--- config.mk ---
export PLATFORM = asap7
export DESIGN_NAME = varint_stream_ctrl
export DESIGN_NICKNAME = d
export VERILOG_FILES = /design/src/rtl/pb_pkg.sv /design/src/rtl/varint_ser.sv /design/src/rtl/varint_stream_ctrl.sv
export SDC_FILE = /design/constraint.sdc
export NUM_CORES = 1
export LEC_CHECK = 0
export BUFFER_PORTS_ARGS = -buffer_cell BUFx2_ASAP7_75t_R
export CAP_MARGIN = 0
export CORE_ASPECT_RATIO = 1.25
export CORE_MARGIN = 1.5
export CORE_UTILIZATION = 50
export CORNER = BC
export CTS_CLUSTER_DIAMETER = 25
export CTS_CLUSTER_SIZE = 8
export DETAILED_ROUTE_END_ITERATION = 16
export PLACE_DENSITY_LB_ADDON = 0.12
export SLEW_MARGIN = 15
export SYNTH_ARGS = -nofsm -noshare
export SYNTH_HDL_FRONTEND = slang
export SYNTH_SLANG_ARGS = --single-unit
--- constraint.sdc ---
# times in ps, capacitances in fF
create_clock -name clk -period 380 [get_ports clk]
set_input_delay 19 -clock clk [delete_from_list [all_inputs] [get_ports clk]]
set_output_delay 19 -clock clk [all_outputs]
set_load 0.5 [all_outputs]
--- src/rtl/pb_pkg.sv ---
`timescale 1ns/1ps
// Shared definitions for the protobuf wire-format blocks.
// Provides byte/varint sizing constants, the varint streamer state type,
// the 80-bit encoded word type and a zigzag64 helper for sint fields.
package pb_pkg;

  localparam int unsigned BYTE             = 8;
  localparam int unsigned VARINT_MAX_BYTES = 10;

  typedef enum logic {IDLE, EMIT} vs_state_t;

  typedef logic [79:0] varint_word_t;

  // Maps signed values to unsigned so small magnitudes stay short.
  function automatic logic [63:0] zigzag64(input logic [63:0] v);
    return (v << 1) ^ {64{v[63]}};
  endfunction

endpackage

--- src/rtl/varint_ser.sv ---
`timescale 1ns/1ps
// Combinational base-128 varint encoder.
// Ports:
//   value - 64-bit unsigned input
//   word  - 10 encoded bytes, byte i at [8i+7:8i], bit 8i+7 = continuation
// Bytes beyond the encoded length are zero, so their continuation bits are
// clear and the length can be recovered by counting continuation bits.
module varint_ser
  import pb_pkg::*;
(
  input  logic [63:0]  value,
  output varint_word_t word
);

  always_comb begin
    word = '0;
    for (int i = 0; i < VARINT_MAX_BYTES - 1; i++) begin
      word[i*BYTE +: 7]  = value[i*7 +: 7];
      // Continue if any higher payload bit is still set.
      word[i*BYTE + 7]   = |(value >> (7 * (i + 1)));
    end
    // Tenth byte carries only bit 63 and never continues.
    word[72] = value[63];
  end

endmodule

--- src/rtl/varint_stream_ctrl.sv ---
`timescale 1ns/1ps
// Varint byte streamer.
// Accepts 64-bit field values (optionally zigzagged) on a valid/ready input,
// encodes them with varint_ser, and emits the encoded bytes one per cycle on
// a valid/ready byte stream with an end-of-varint marker. Keeps a saturating
// count of bytes handed off for length-delimited headers.
// Ports:
//   clk, rst_n                      - clock, async active-low reset
//   in_valid/in_ready/in_value      - value input handshake
//   in_zigzag                       - zigzag-encode in_value before encoding
//   out_valid/out_ready/out_byte    - byte output handshake
//   out_last                        - out_byte is the final byte of its varint
//   byte_count/cnt_clr              - handed-off byte counter and its clear
module varint_stream_ctrl
  import pb_pkg::*;
(
  input  logic        clk,
  input  logic        rst_n,
  input  logic        in_valid,
  output logic        in_ready,
  input  logic [63:0] in_value,
  input  logic        in_zigzag,
  output logic        out_valid,
  input  logic        out_ready,
  output logic [7:0]  out_byte,
  output logic        out_last,
  output logic [31:0] byte_count,
  input  logic        cnt_clr
);

  logic [63:0]  ser_value;
  varint_word_t ser_word;
  logic [3:0]   ser_len;

  vs_state_t    state_q;
  varint_word_t word_q;
  logic [3:0]   len_q;
  logic [3:0]   idx_q;
  logic [3:0]   idx_nxt;
  logic         fire;

  assign ser_value = in_zigzag ? zigzag64(in_value) : in_value;

  varint_ser u_ser (
    .value(ser_value),
    .word (ser_word)
  );

  always_comb begin
    ser_len = 4'd1;
    for (int i = 0; i < VARINT_MAX_BYTES - 1; i++) begin
      ser_len = ser_len + {3'b000, ser_word[i*BYTE + 7]};
    end
  end

  assign fire    = out_valid & out_ready;
  assign idx_nxt = idx_q + 4'd1;

  // Combinational path from out_ready lets the next value load on the same
  // edge the last byte leaves, so consecutive varints have no bubble.
  assign in_ready = rst_n & ((state_q == IDLE) |
                             ((state_q == EMIT) & out_last & out_ready));

  always_ff @(posedge clk or negedge rst_n) begin
    if (!rst_n) begin
      state_q   <= IDLE;
      word_q    <= '0;
      len_q     <= 4'd1;
      idx_q     <= 4'd0;
      out_valid <= 1'b0;
      out_byte  <= 8'h00;
      out_last  <= 1'b0;
    end else begin
      unique case (state_q)
        IDLE: begin
          if (in_valid) begin
            state_q   <= EMIT;
            word_q    <= ser_word;
            len_q     <= ser_len;
            idx_q     <= 4'd0;
            out_valid <= 1'b1;
            out_byte  <= ser_word[7:0];
            out_last  <= (ser_len == 4'd1);
          end
        end
        EMIT: begin
          if (out_ready) begin
            if (!out_last) begin
              idx_q    <= idx_nxt;
              out_byte <= word_q[{idx_nxt, 3'b000} +: BYTE];
              out_last <= (idx_nxt == len_q - 4'd1);
            end else if (in_valid) begin
              word_q    <= ser_word;
              len_q     <= ser_len;
              idx_q     <= 4'd0;
              out_valid <= 1'b1;
              out_byte  <= ser_word[7:0];
              out_last  <= (ser_len == 4'd1);
            end else begin
              state_q   <= IDLE;
              idx_q     <= 4'd0;
              out_valid <= 1'b0;
              out_byte  <= 8'h00;
              out_last  <= 1'b0;
            end
          end
        end
        default: state_q <= IDLE;
      endcase
    end
  end

  always_ff @(posedge clk or negedge rst_n) begin
    if (!rst_n) begin
      byte_count <= 32'd0;
    end else if (cnt_clr) begin
      byte_count <= fire ? 32'd1 : 32'd0;
    end else if (fire && (byte_count != 32'hFFFF_FFFF)) begin
      byte_count <= byte_count + 32'd1;
    end
  end

endmodule
==> key figures, run 1 <==
Final layout
  – Diodes inserted: 0
  – Share of layout cells above drive strength 1: between 30% and 40%
  – Layout Nets: about 1300
  – Finished Layout Cells: between 1000 and 1500
  – Area Growth Syn to Fin: 18.2%
  – # fillers: roughly 1400

Hold path
  – Hold crit path type: primary input to asynchronous set/reset pin

Die
  – I/O Pins: approximately 110
  – Die Y: 20.8 um
  – Initial Util: between 50% and 60%
  – Die area: about 360 um^2
  – Num rows: 65
  – Core area: about 250 um^2
  – Die Width: roughly 17 um

Worst setup path
  – Critical Path RT: approximately 430 ps
  – Worst path most repeated cell: OR3x1
  – Worst R2R Path Depth: 9
  – Reg2reg end: byte_count[25]$_DFFE_PN0P_
  – Worst Path Buf+Inv: 0
  – R2r startpoint: byte_count[11]$_DFFE_PN0P_
  – Worst Path Max Fanout: 9
  – CP Cell Sequence: OR4x1 > OR3x1 > OR3x1 > AND3x1 > NAND2x1 > OR2x2 > OR3x1 > XNOR2x2 > AND2x2
  – Crit-path slowest cell: DFFASRHQNx1
  – CP arrival: about 350 ps
  – Critical path's largest stage delay: about 55 ps
  – Reg2reg setup slack: 76 ps
  – Nature of the critical path endpoint: flip-flop
  – Crit Path Category: flip-flop to flip-flop
  – Top delay family on crit path: simple AND/OR/NAND/NOR gates
  – Crit path launch type: flip-flop

Job
  – Max Cap Viol: 0

Route
  – Antenna Nets Post-Route: 0
  – Total wire length: between 2 and 3 mm
  – DRT iter0 DRCs: approximately 260
  – Drt drc: 0
  – Via density: approximately 7.0
  – Detailed Routing Iterations Pass 1: 4
  – Via count: 9545
  – Wire per inst: 2.13 um

Timing
  – Slew @ Worst Pin: ~150 ps
  – Clk_skew: 4.71 ps
  – Relative slew slack: a little over half
  – Fin crit period: a little over 300 ps
  – Pins over their slew limit: 0
  – WHS: -2.72 ps
  – Final setup violation count: 0
  – Max frequency: between 3000 and 4000 MHz
  – RSZ-0062 raised after global routing: no
  – Setup TNS: 0 ps
  – Tcrit/Tclk final: about four fifths
  – Final Hold Fails: 3

CTS
  – Hold_buf cts: 45
  – Worst-Skew Late Latency: about 62 ps
  – CTS tree: built
  – Setup Fix Bufs, Post-CTS: 0
  – Inserted Clock Buffers: 17
  – CTS root buffer: BUFx4
  – Clk slew on worst S/H paths: between 10 and 15 ps
  – Post_cts resized: 0
  – Max clock buf depth: 2
  – Clk sinks: 122
  – H-tree levels: 4

Synth
  – Mapped Cells: roughly 960
  – Largest cells by area after synthesis: DFFASRHQNx1 36%, OA211x2 6.2%, AO21x1 6.0%, XNOR2x2 5.7%, NAND2x1 4.9%
  – Register area share after synthesis: about 36%
  – YS warnings: 1
  – Ys flop type: DFFASRHQNx1
  – Mapped Avg Cell Area: roughly 0.13 um^2
  – Count leader, synth: DFFASRHQNx1
  – Netlist Area Pre-Place: approximately 130 um^2
  – Share of flip-flops with an asynchronous set or reset: 100%
  – Post-synth top cells: 122 x DFFASRHQNx1, 117 x INVx1, 87 x AO21x1, 71 x NAND2x1, 68 x OA211x2
  – Netlist cell types: 41
  – Synth area leader: DFFASRHQNx1
  – Flops & latches, synth: between 100 and 150
  – Post-synth top area share: 36.4%

Global route
  – Vias in the first global route: approximately 8600
  – Largest net degree at the start of global routing: between 60 and 70
  – Global-route wire length before repair: ~4.5 mm
  – Grt ovf: 0
  – Total track usage: under 10%

Power and ir drop
  – Peak VDD IR: slightly below 5000 uV
  – Leak Pwr: between 80 and 90 nW
  – Power per cell area: about 13000 mW/mm^2

Outcome
  – Outcome: finished, violations left
  – Failing checks: negative hold slack

Place
  – Post-detail-place hpwl: approximately 2.2 mm
  – Dpl cells: 1278
  – Routability cong.: between 0.5 and 0.6
  – Count of input and output buffers: ~110
final cells by class:
class	instances	area, um^2	share of cell area [%]
multi-input cells	654	70.4	46.9
flip-flops and latches	122	46.2	30.8
repair buffers	176	13.6	9.06
tie cells	122	5.34	3.55
clock buffers	28	5.29	3.52
inverters	119	5.25	3.50
well taps	130	3.79	2.52
clock inverters	3	0.233	0.155
cells by family (layout without fill, tap and decap cells):
kind of cell,count (synthesis),after routing,share of synthesized area (%)
AO/OA/AOI/OAI,291,291,24.9
XOR/XNOR,72,72,9.09
buffers and inverters,181,326,8.18
flip-flops,122,122,36.4
other,1,122,0.0344
AND/OR/NAND/NOR,291,291,21.4
worst max-delay path by stage:
stage                          startpoint                         end  slack, ps  depth (start not counted)
2_1_floorplan                in_value[63]        len_q[1]$_DFFE_PN0P_        107                         11
3_3_place_gp                    in_zigzag        len_q[1]$_DFFE_PN0P_         58                         11
3_5_place_dp                    in_zigzag        len_q[1]$_DFFE_PN0P_         56                         12
4_1_cts        byte_count[11]$_DFFE_PN0P_  byte_count[25]$_DFFE_PN0P_         79                          9
5_1_grt        byte_count[11]$_DFFE_PN0P_  byte_count[25]$_DFFE_PN0P_         70                          9
6_report       byte_count[11]$_DFFE_PN0P_  byte_count[25]$_DFFE_PN0P_         76                          9
flip-flops by register name, summed over array words and instances (netlist names):
register and flops:
idx_q 4, len_q 3, byte_count 32, out_byte 8, word_q 72, state_q 1
out_valid 1, out_last 1
metrics by stage:
step | setup WS, ps | utilization [%] | total power, mW | hold slack, ps | cell area, um^2
finish | 76.3 | 60.2 | 2.02 | -2.72 | 150
global route | 70.4 | 60.2 | 2.08 | 0.340 | 150
CTS | 78.6 | 60.2 | 2.02 | 1.66 | 150
floorplan | 107 | - | 1.29 | -6.79 | 132
detailed placement | 56.0 | 56.7 | 1.43 | 25.2 | 141
global placement | 58.2 | 56.7 | 1.42 | 24.9 | 141
layer usage:
metal  wire [um]  global-route usage [%]
M4           249                    2.37
M2          1100                    22.0
M7             0                       0
M3          1460                    19.7
M5            77                    2.33
M6             0                       0
layout by cell type (no fill, tap or decap), drive strengths merged, types with 12 or more instances in the layout:
| cell type | n |
|---|---|
| OAI21 | 15 |
| OA211 | 68 |
| NOR2 | 21 |
| AO21 | 87 |
| NAND2 | 71 |
| BUF | 204 |
| OR3 | 48 |
| OR2 | 36 |
| XOR2 | 27 |
| OR4 | 27 |
| AND3 | 45 |
| AND2 | 19 |
| XNOR2 | 45 |
| INV | 122 |
| AO32 | 12 |
| DFFASRHQN | 122 |
| AOI21 | 26 |
| OA21 | 54 |
| TIEHI | 122 |
where the power goes:
group          switching, mW  internal (mW)  total, mW
Combinational          0.341          0.390      0.731
Sequential             0.102          0.598      0.700
Clock                  0.198          0.389      0.586
worst reg2reg max path: cells and delay by family, from the launching register on:
kind / cells / stage delay [ps]
XOR/XNOR: 1 / 24
AND/OR/NAND/NOR: 8 / 209
flip-flops: 1 / 55
Power figures use the tool's default switching activity.
==> run 2, diff against run 1 <==
==> constraint.sdc (replaced) <==
# times in ps, capacitances in fF
create_clock -name clk -period 300 [get_ports clk]
set_input_delay 15 -clock clk [delete_from_list [all_inputs] [get_ports clk]]
set_output_delay 15 -clock clk [all_outputs]
set_load 0.5 [all_outputs]
==> run 2 against run 1 <==
The run now ends clean; final area is 1.8% higher; first-iteration DRC count is 31% lower; setup slack worse by 57 ps; critical endpoint unchanged; largest cell class unchanged; largest power group unchanged; highest routed layer unchanged.
==> key figures, run 2 (synthesis results as in run 1) <==
Timing
  – Pins over their slew limit: 0 (unchanged)
  – Slew @ Worst Pin: 144 ps (was 147 ps)
  – Final setup violation count: 0 (unchanged)
  – Fin crit period: 281 ps (was 304 ps)
  – RSZ-0062 raised after global routing: no (unchanged)
  – Max frequency: 3560 MHz (was 3290 MHz)
  – Tcrit/Tclk final: 93.7% (was 79.9%)
  – Final Hold Fails: 0 (was 3)
  – Relative slew slack: 54.9% (was 54.2%)
  – Clk_skew: 5.37 ps (was 4.71 ps)
  – Setup TNS: 0 ps (unchanged)

Power and ir drop
  – Peak VDD IR: 5990 uV (was 4960 uV)
  – NetSw: 818 uW (was 641 uW)
  – Leak Pwr: 86.1 nW (was 83.8 nW)
  – Seq pwr share: 34.3% (was 34.7%)
  – Total power: 2.55 mW (was 2.02 mW)
  – Sw Share: 32.1% (was 31.8%)
  – Clock group share of total power: 28.4% (was 29.0%)
  – Gate power share: 37.3% (was 36.2%)
  – Power per cell area: 16700 mW/mm^2 (was 13400 mW/mm^2)
  – Int Pwr: 1.73 mW (was 1.38 mW)

CTS
  – Setup Fix Bufs, Post-CTS: 0 (unchanged)
  – CTS root buffer: BUFx4 (unchanged)
  – Max clock buf depth: 2 (unchanged)
  – H-tree levels: 4 (unchanged)
  – Post_cts resized: 0 (unchanged)
  – Clk sinks: 122 (unchanged)
  – Inserted Clock Buffers: 17 (unchanged)
  – Clk slew on worst S/H paths: 11 ps (about the same)
  – CTS tree: built (unchanged)
  – Worst-Skew Late Latency: 63 ps (was 62 ps)

Place
  – Post-detail-place hpwl: 2.20 mm (was 2.19 mm)
  – Count of input and output buffers: 112 (unchanged)
  – Routability cong.: 0.543 (was 0.530)

Hold path
  – Hold_sp: in_value[1]
  – Hold worst-path end: word_q[1]$_DFFE_PN0P_
  – Hold depth: 5
  – Hold crit path type: primary input to flip-flop (was primary input to asynchronous set/reset pin)

Worst setup path
  – CP Cell Sequence: OR5x1 > OR3x1 > OR3x1 > AND3x1 > NAND2x1 > OR2x2 > OR3x1 > XNOR2x2 > AND2x2 (was OR4x1 > OR3x1 > OR3x1 > AND3x1 > NAND2x1 > OR2x2 > OR3x1 > XNOR2x2 > AND2x2)
  – Reg2reg setup slack: 19 ps (was 76 ps)
  – Top delay family on crit path: simple AND/OR/NAND/NOR gates (unchanged)
  – CP arrival: 326 ps (was 349 ps)
  – Worst Path Max Fanout: 4 (was 9)
  – Critical path's largest stage delay: 51 ps (was 55 ps)
  – Crit Path Category: flip-flop to flip-flop (unchanged)
  – Crit path launch type: flip-flop (unchanged)
  – Worst Path Buf+Inv: 0 (unchanged)
  – R2r startpoint: byte_count[21]$_DFFE_PN0P_ (was byte_count[11]$_DFFE_PN0P_)
  – Worst R2R Path Depth: 9 (unchanged)
  – Reg2reg end: byte_count[25]$_DFFE_PN0P_ (unchanged)
  – Worst path most repeated cell: OR3x1 (unchanged)
  – Nature of the critical path endpoint: flip-flop (unchanged)
  – Critical Path RT: 345 ps (was 425 ps)
  – Crit-path slowest cell: DFFASRHQNx1 (unchanged)

Route
  – Drt drc: 0 (unchanged)
  – Length of routed M3 wiring: 1.45 mm (was 1.46 mm)
  – Routed M2 length: 1.12 mm (was 1.10 mm)
  – Wire per inst: 2.10 um (was 2.13 um)
  – Via density: 7.03 (was 7.05)
  – Via count: 9744 (was 9545)
  – DRT iter0 DRCs: 182 (was 263)
  – Detailed Routing Iterations Pass 1: 4 (unchanged)
  – Total wire length: 2.91 mm (was 2.88 mm)
  – M4 wire len: 250 um (was 249 um)
  – Antenna Nets Post-Route: 0 (unchanged)

Job
  – Max Cap Viol: 0 (unchanged)

Global route
  – Global-route wire length before repair: 4.52 mm (was 4.47 mm)
  – Largest net degree at the start of global routing: 55 (was 67)
  – Vias in the first global route: 8610 (was 8647)
  – Total track usage: 9.61% (was 9.53%)
  – Grt ovf: 0 (unchanged)

Die
  – I/O Pins: 113 (unchanged)
  – Num rows: 65 (unchanged)
  – Initial Util: 51.0% (unchanged)
  – Die Y: 20.8 um (unchanged)
  – Die Width: 17.3 um (unchanged)
  – Die area: 359 um^2 (unchanged)
  – Core area: 249 um^2 (unchanged)

Final layout
  – Area Growth Syn to Fin: 20.4% (was 18.2%)
  – Layout Nets: 1316 (was 1282)
  – Most frequent cells in the layout: 170 x BUFx2, 122 x DFFASRHQNx1, 122 x TIEHIx1, 117 x INVx1, 87 x AO21x1 (was 159 x BUFx2, 122 x DFFASRHQNx1, 122 x TIEHIx1, 117 x INVx1, 87 x AO21x1)
  – Top Registers: word_q: 72 flops, byte_count: 32 flops, out_byte: 8 flops (unchanged)
  – Max reg flops: 72 (unchanged)
  – Diodes inserted: 0 (unchanged)
  – Most common cell after layout, fill and taps aside: BUFx2 (unchanged)
  – Share of layout cells above drive strength 1: 40.1% (was 38.5%)
  – Reg with most FFs: word_q (unchanged)

Outcome
  – Outcome: completed (was finished, violations left)
## run 2: power groups by stage
stage	sequential [mW]	clock [mW]	combinational [mW]
floorplan	0.860	0	0.769
global placement	0.881	0	0.928
finish	0.876	0.723	0.951
CTS	0.875	0.730	0.949
global route	0.884	0.751	0.990
detailed placement	0.885	0	0.931
## run 2: repair_timing
action,in CTS,in global routing
endpoints found under the hold margin,96,0
setup endpoints to repair,0,0
hold buffers,58,0
## run 2: per-layer routing
metal | track usage (%) | part of all wire, % | vias up
M7 | 0 | 0 | -
M6 | 0 | 0 | 0
M5 | 2.43 | 2.8 | 0
M4 | 2.38 | 8.6 | 64
M3 | 19.4 | 50 | 507
M2 | 22.6 | 39 | 5412
M1 | - | - | 3761
## run 2: layout make-up
class                   instances  area, um^2
well taps                     130        3.79
clock inverters                 4       0.306
flip-flops and latches        122        46.2
clock buffers                  26        5.03
multi-input cells             654        70.4
fillers                      1424        96.3
tie cells                     122        5.34
repair buffers                210        16.6
inverters                     119        5.25
## run 2: how the worst max path moves through the flow
stage,startpoint,depth (start not counted),to,slack [ps]
global placement,in_value[63],11,len_q[1]$_DFFE_PN0P_,9
global route,byte_count[21]$_DFFE_PN0P_,9,byte_count[25]$_DFFE_PN0P_,14
CTS,byte_count[21]$_DFFE_PN0P_,9,byte_count[25]$_DFFE_PN0P_,20
detailed placement,in_value[63],11,len_q[1]$_DFFE_PN0P_,9
finish,byte_count[21]$_DFFE_PN0P_,9,byte_count[25]$_DFFE_PN0P_,19
floorplan,byte_count[11]$_DFFE_PN0P_,10,byte_count[25]$_DFFE_PN0P_,27
## run 2: per-stage QoR
step	cell area, um^2	cells	hold WS, ps	utilization, %	setup slack, ps
floorplan	132	1079	-10.8	-	26.8
global placement	143	1299	29.4	57.5	9.00
detailed placement	143	1299	29.8	57.5	8.66
CTS	153	1387	0.412	61.4	20.4
global route	153	1387	1.28	61.4	14.3
finish	153	1387	3.34	61.4	19.0
## run 2: worst min-delay path, stage by stage
cell and delay (ps):
BUFx2 12, NOR2x1 6, AO21x1 16, AND3x1 20, AOI21x1 6
==> run 3, diff against run 2 <==
--- a/config.mk
+++ b/config.mk
@@ -9,7 +9,7 @@
 export CAP_MARGIN = 0
 export CORE_ASPECT_RATIO = 1.25
 export CORE_MARGIN = 1.5
-export CORE_UTILIZATION = 50
+export CORE_UTILIZATION = 25
 export CORNER = BC
 export CTS_CLUSTER_DIAMETER = 25
 export CTS_CLUSTER_SIZE = 8
==> run 3 against run 2 <==
Clock skew up 0.78 ps; via count down 0.81%; wire length up 21%; clock-buffer cell count down 8; sequential power about the same; critical endpoint unchanged; worst hold slack better by 0.31 ps; clock power up 23%.
==> key figures, run 3 (synthesis results as in run 1) <==
Outcome
  – Outcome: completed (unchanged)

Route
  – DR top layer: M5 (unchanged)
  – Drt drc: 0 (unchanged)
  – Antenna Nets Post-Route: 0 (unchanged)
  – Detailed Routing Iterations Pass 1: 4 (unchanged)
  – DRT iter0 DRCs: 243 (was 182)
  – M4 wire len: 172 um (was 250 um)
  – Routed M2 length: 1.56 mm (was 1.12 mm)
  – Via count: 9665 (was 9744)
  – Length of routed M3 wiring: 1.70 mm (was 1.45 mm)
  – Total wire length: 3.51 mm (was 2.91 mm)
  – Via density: 6.65 (was 7.03)
  – Wire per inst: 2.41 um (was 2.10 um)

CTS
  – CTS root buffer: BUFx8 (was BUFx4)
  – Inserted Clock Buffers: 17 (unchanged)
  – Worst-Skew Late Latency: 61 ps (was 63 ps)
  – Post_cts resized: 0 (unchanged)
  – Clk sinks: 122 (unchanged)
  – H-tree levels: 4 (unchanged)
  – Max clock buf depth: 2 (unchanged)
  – CTS tree: built (unchanged)
  – Clk slew on worst S/H paths: 10 ps (was 11 ps)

Worst setup path
  – CP arrival: 326 ps (about the same)
  – Nature of the critical path endpoint: flip-flop (unchanged)
  – Crit path launch type: flip-flop (unchanged)
  – Crit Path Category: flip-flop to flip-flop (unchanged)
  – Critical Path RT: 342 ps (was 345 ps)
  – Worst Path Max Fanout: 9 (was 4)

Timing
  – Pins over their slew limit: 0 (unchanged)
  – Tcrit/Tclk final: 94.5% (was 93.7%)
  – Fin crit period: 283 ps (was 281 ps)
  – Relative slew slack: 50.9% (was 54.9%)
  – Setup TNS: 0 ps (unchanged)
  – Clk_skew: 6.15 ps (was 5.37 ps)
  – Final Hold Fails: 0 (unchanged)
  – Final setup violation count: 0 (unchanged)
  – RSZ-0062 raised after global routing: no (unchanged)
  – Max frequency: 3530 MHz (was 3560 MHz)
  – Worst setup margin: 16.6 ps (was 19.0 ps)
  – Slew @ Worst Pin: 157 ps (was 144 ps)

Final layout
  – Area Growth Syn to Fin: 23.8% (was 20.4%)
  – Reg with most FFs: word_q (unchanged)
  – Most common cell after layout, fill and taps aside: BUFx2 (unchanged)
  – Share of layout cells above drive strength 1: 40.7% (was 40.1%)
  – Fin area: 157 um^2 (was 153 um^2)
  – FF+latch area: 46.2 um^2 (unchanged)
  – # fillers: 2476 (was 1424)
  – Max reg flops: 72 (unchanged)
  – Most frequent cells in the layout: 166 x BUFx2, 122 x DFFASRHQNx1, 122 x TIEHIx1, 117 x INVx1, 87 x AO21x1 (was 170 x BUFx2, 122 x DFFASRHQNx1, 122 x TIEHIx1, 117 x INVx1, 87 x AO21x1)
  – Top Registers: word_q: 72 flops, byte_count: 32 flops, out_byte: 8 flops (unchanged)
  – Area occupied by multi-input gates: 70.4 um^2 (unchanged)
  – Diodes inserted: 0 (unchanged)
  – Layout Nets: 1326 (was 1316)

Hold path
  – Hold crit path type: primary input to flip-flop (unchanged)

Place
  – Pre-CTS WS: 13.2 ps (was 8.66 ps)
  – Routability cong.: 0.532 (was 0.543)
  – Placed cell area: 146 um^2 (was 143 um^2)
  – Post-detail-place hpwl: 2.70 mm (was 2.20 mm)
  – Count of input and output buffers: 112 (unchanged)

Power and ir drop
  – Total power: 2.73 mW (was 2.55 mW)
  – Peak VDD IR: 5290 uV (was 5990 uV)
  – Leak Pwr: 89.5 nW (was 86.1 nW)
  – Power per cell area: 17400 mW/mm^2 (was 16700 mW/mm^2)

Global route
  – Largest net degree at the start of global routing: 61 (was 55)
  – Global-route wire length before repair: 5.24 mm (was 4.52 mm)
  – Vias in the first global route: 8818 (was 8610)
  – Grt ovf: 0 (unchanged)
  – Total track usage: 6.42% (was 9.61%)

Die
  – I/O Pins: 113 (unchanged)
  – Initial Util: 25.4% (was 51.0%)
  – Die area: 653 um^2 (was 359 um^2)
  – Die Width: 23.2 um (was 17.3 um)
  – Num rows: 92 (was 65)
  – Die Y: 28.2 um (was 20.8 um)
  – Core area: 500 um^2 (was 249 um^2)

Job
  – Max Cap Viol: 0 (unchanged)
## run 3: cell types whose count changed in the layout (fill, tap and decap cells not counted), moves of 2 or more
cell / change
BUFx12: -5
BUFx16f: +16
BUFx10: -16
INVx5: +7
CKINVDCx5p33: +2
BUFx2: -4
BUFx3: +12
## run 3: where the power goes
group,leakage [nW],total (mW),switching [mW],internal [mW]
Clock,6.45,0.890,0.346,0.544
Combinational,69.2,0.966,0.457,0.510
Sequential,13.8,0.875,0.117,0.758
## run 3: layout make-up
| cell class | instances | area share, % |
|---|---|---|
| tie | 122 | 3.39 |
| multi-input combinational | 654 | 44.8 |
| clock buffer | 18 | 3.42 |
| timing repair buffer | 220 | 11.2 |
| inverter | 119 | 3.34 |
| sequential | 122 | 29.4 |
| tap | 184 | 3.41 |
| clock inverter | 14 | 1.11 |
## run 3: worst paths after layout
| check | from | to | slack (ps) | cells after the start |
|---|---|---|---|---|
| max | byte_count[18]$_DFFE_PN0P_ | byte_count[25]$_DFFE_PN0P_ | 17 | 9 |
| min | in_valid | state_q$_DFF_PN0_ | 4 | 4 |
| max reg2reg | byte_count[18]$_DFFE_PN0P_ | byte_count[25]$_DFFE_PN0P_ | 17 | 9 |
| min reg2reg | word_q[31]$_DFFE_PN0P_ | word_q[31]$_DFFE_PN0P_ | 39 | 1 |
| max in group asynchronous | rst_n | word_q[23]$_DFFE_PN0P_ | 228 | 5 |
| min in group asynchronous | rst_n | len_q[0]$_DFFE_PN1P_ | 10 | 5 |
## run 3: metrics by stage
step / cells / utilization, % / hold slack, ps
global route: 1453 / 31.4 / 3.47
floorplan: 1079 / - / -10.8
CTS: 1453 / 31.4 / 0.0650
finish: 1453 / 31.4 / 3.64
global placement: 1365 / 29.2 / 30.6
detailed placement: 1365 / 29.2 / 31.7
## run 3: worst max-delay path: stages (launching register included)
cell,delay (ps)
DFFASRHQNx1,51
OR5x1,38
OR3x1,26
OR3x1,21
AND3x1,31
NAND2x1,18
OR2x2,22
OR3x1,20
XNOR2x2,23
AND2x2,14
## run 3: metal layers
layer	up-vias	track usage [%]
M1	3783	-
M2	5509	15.4
M3	330	12.9
M4	43	1.40
M5	0	1.51
M6	0	0
M7	-	0
## run 3: repair_timing
action,CTS,global route
setup buffers,0,0
endpoints found under the setup margin,0,0
hold buffers,56,0
hold endpoints to repair,87,0
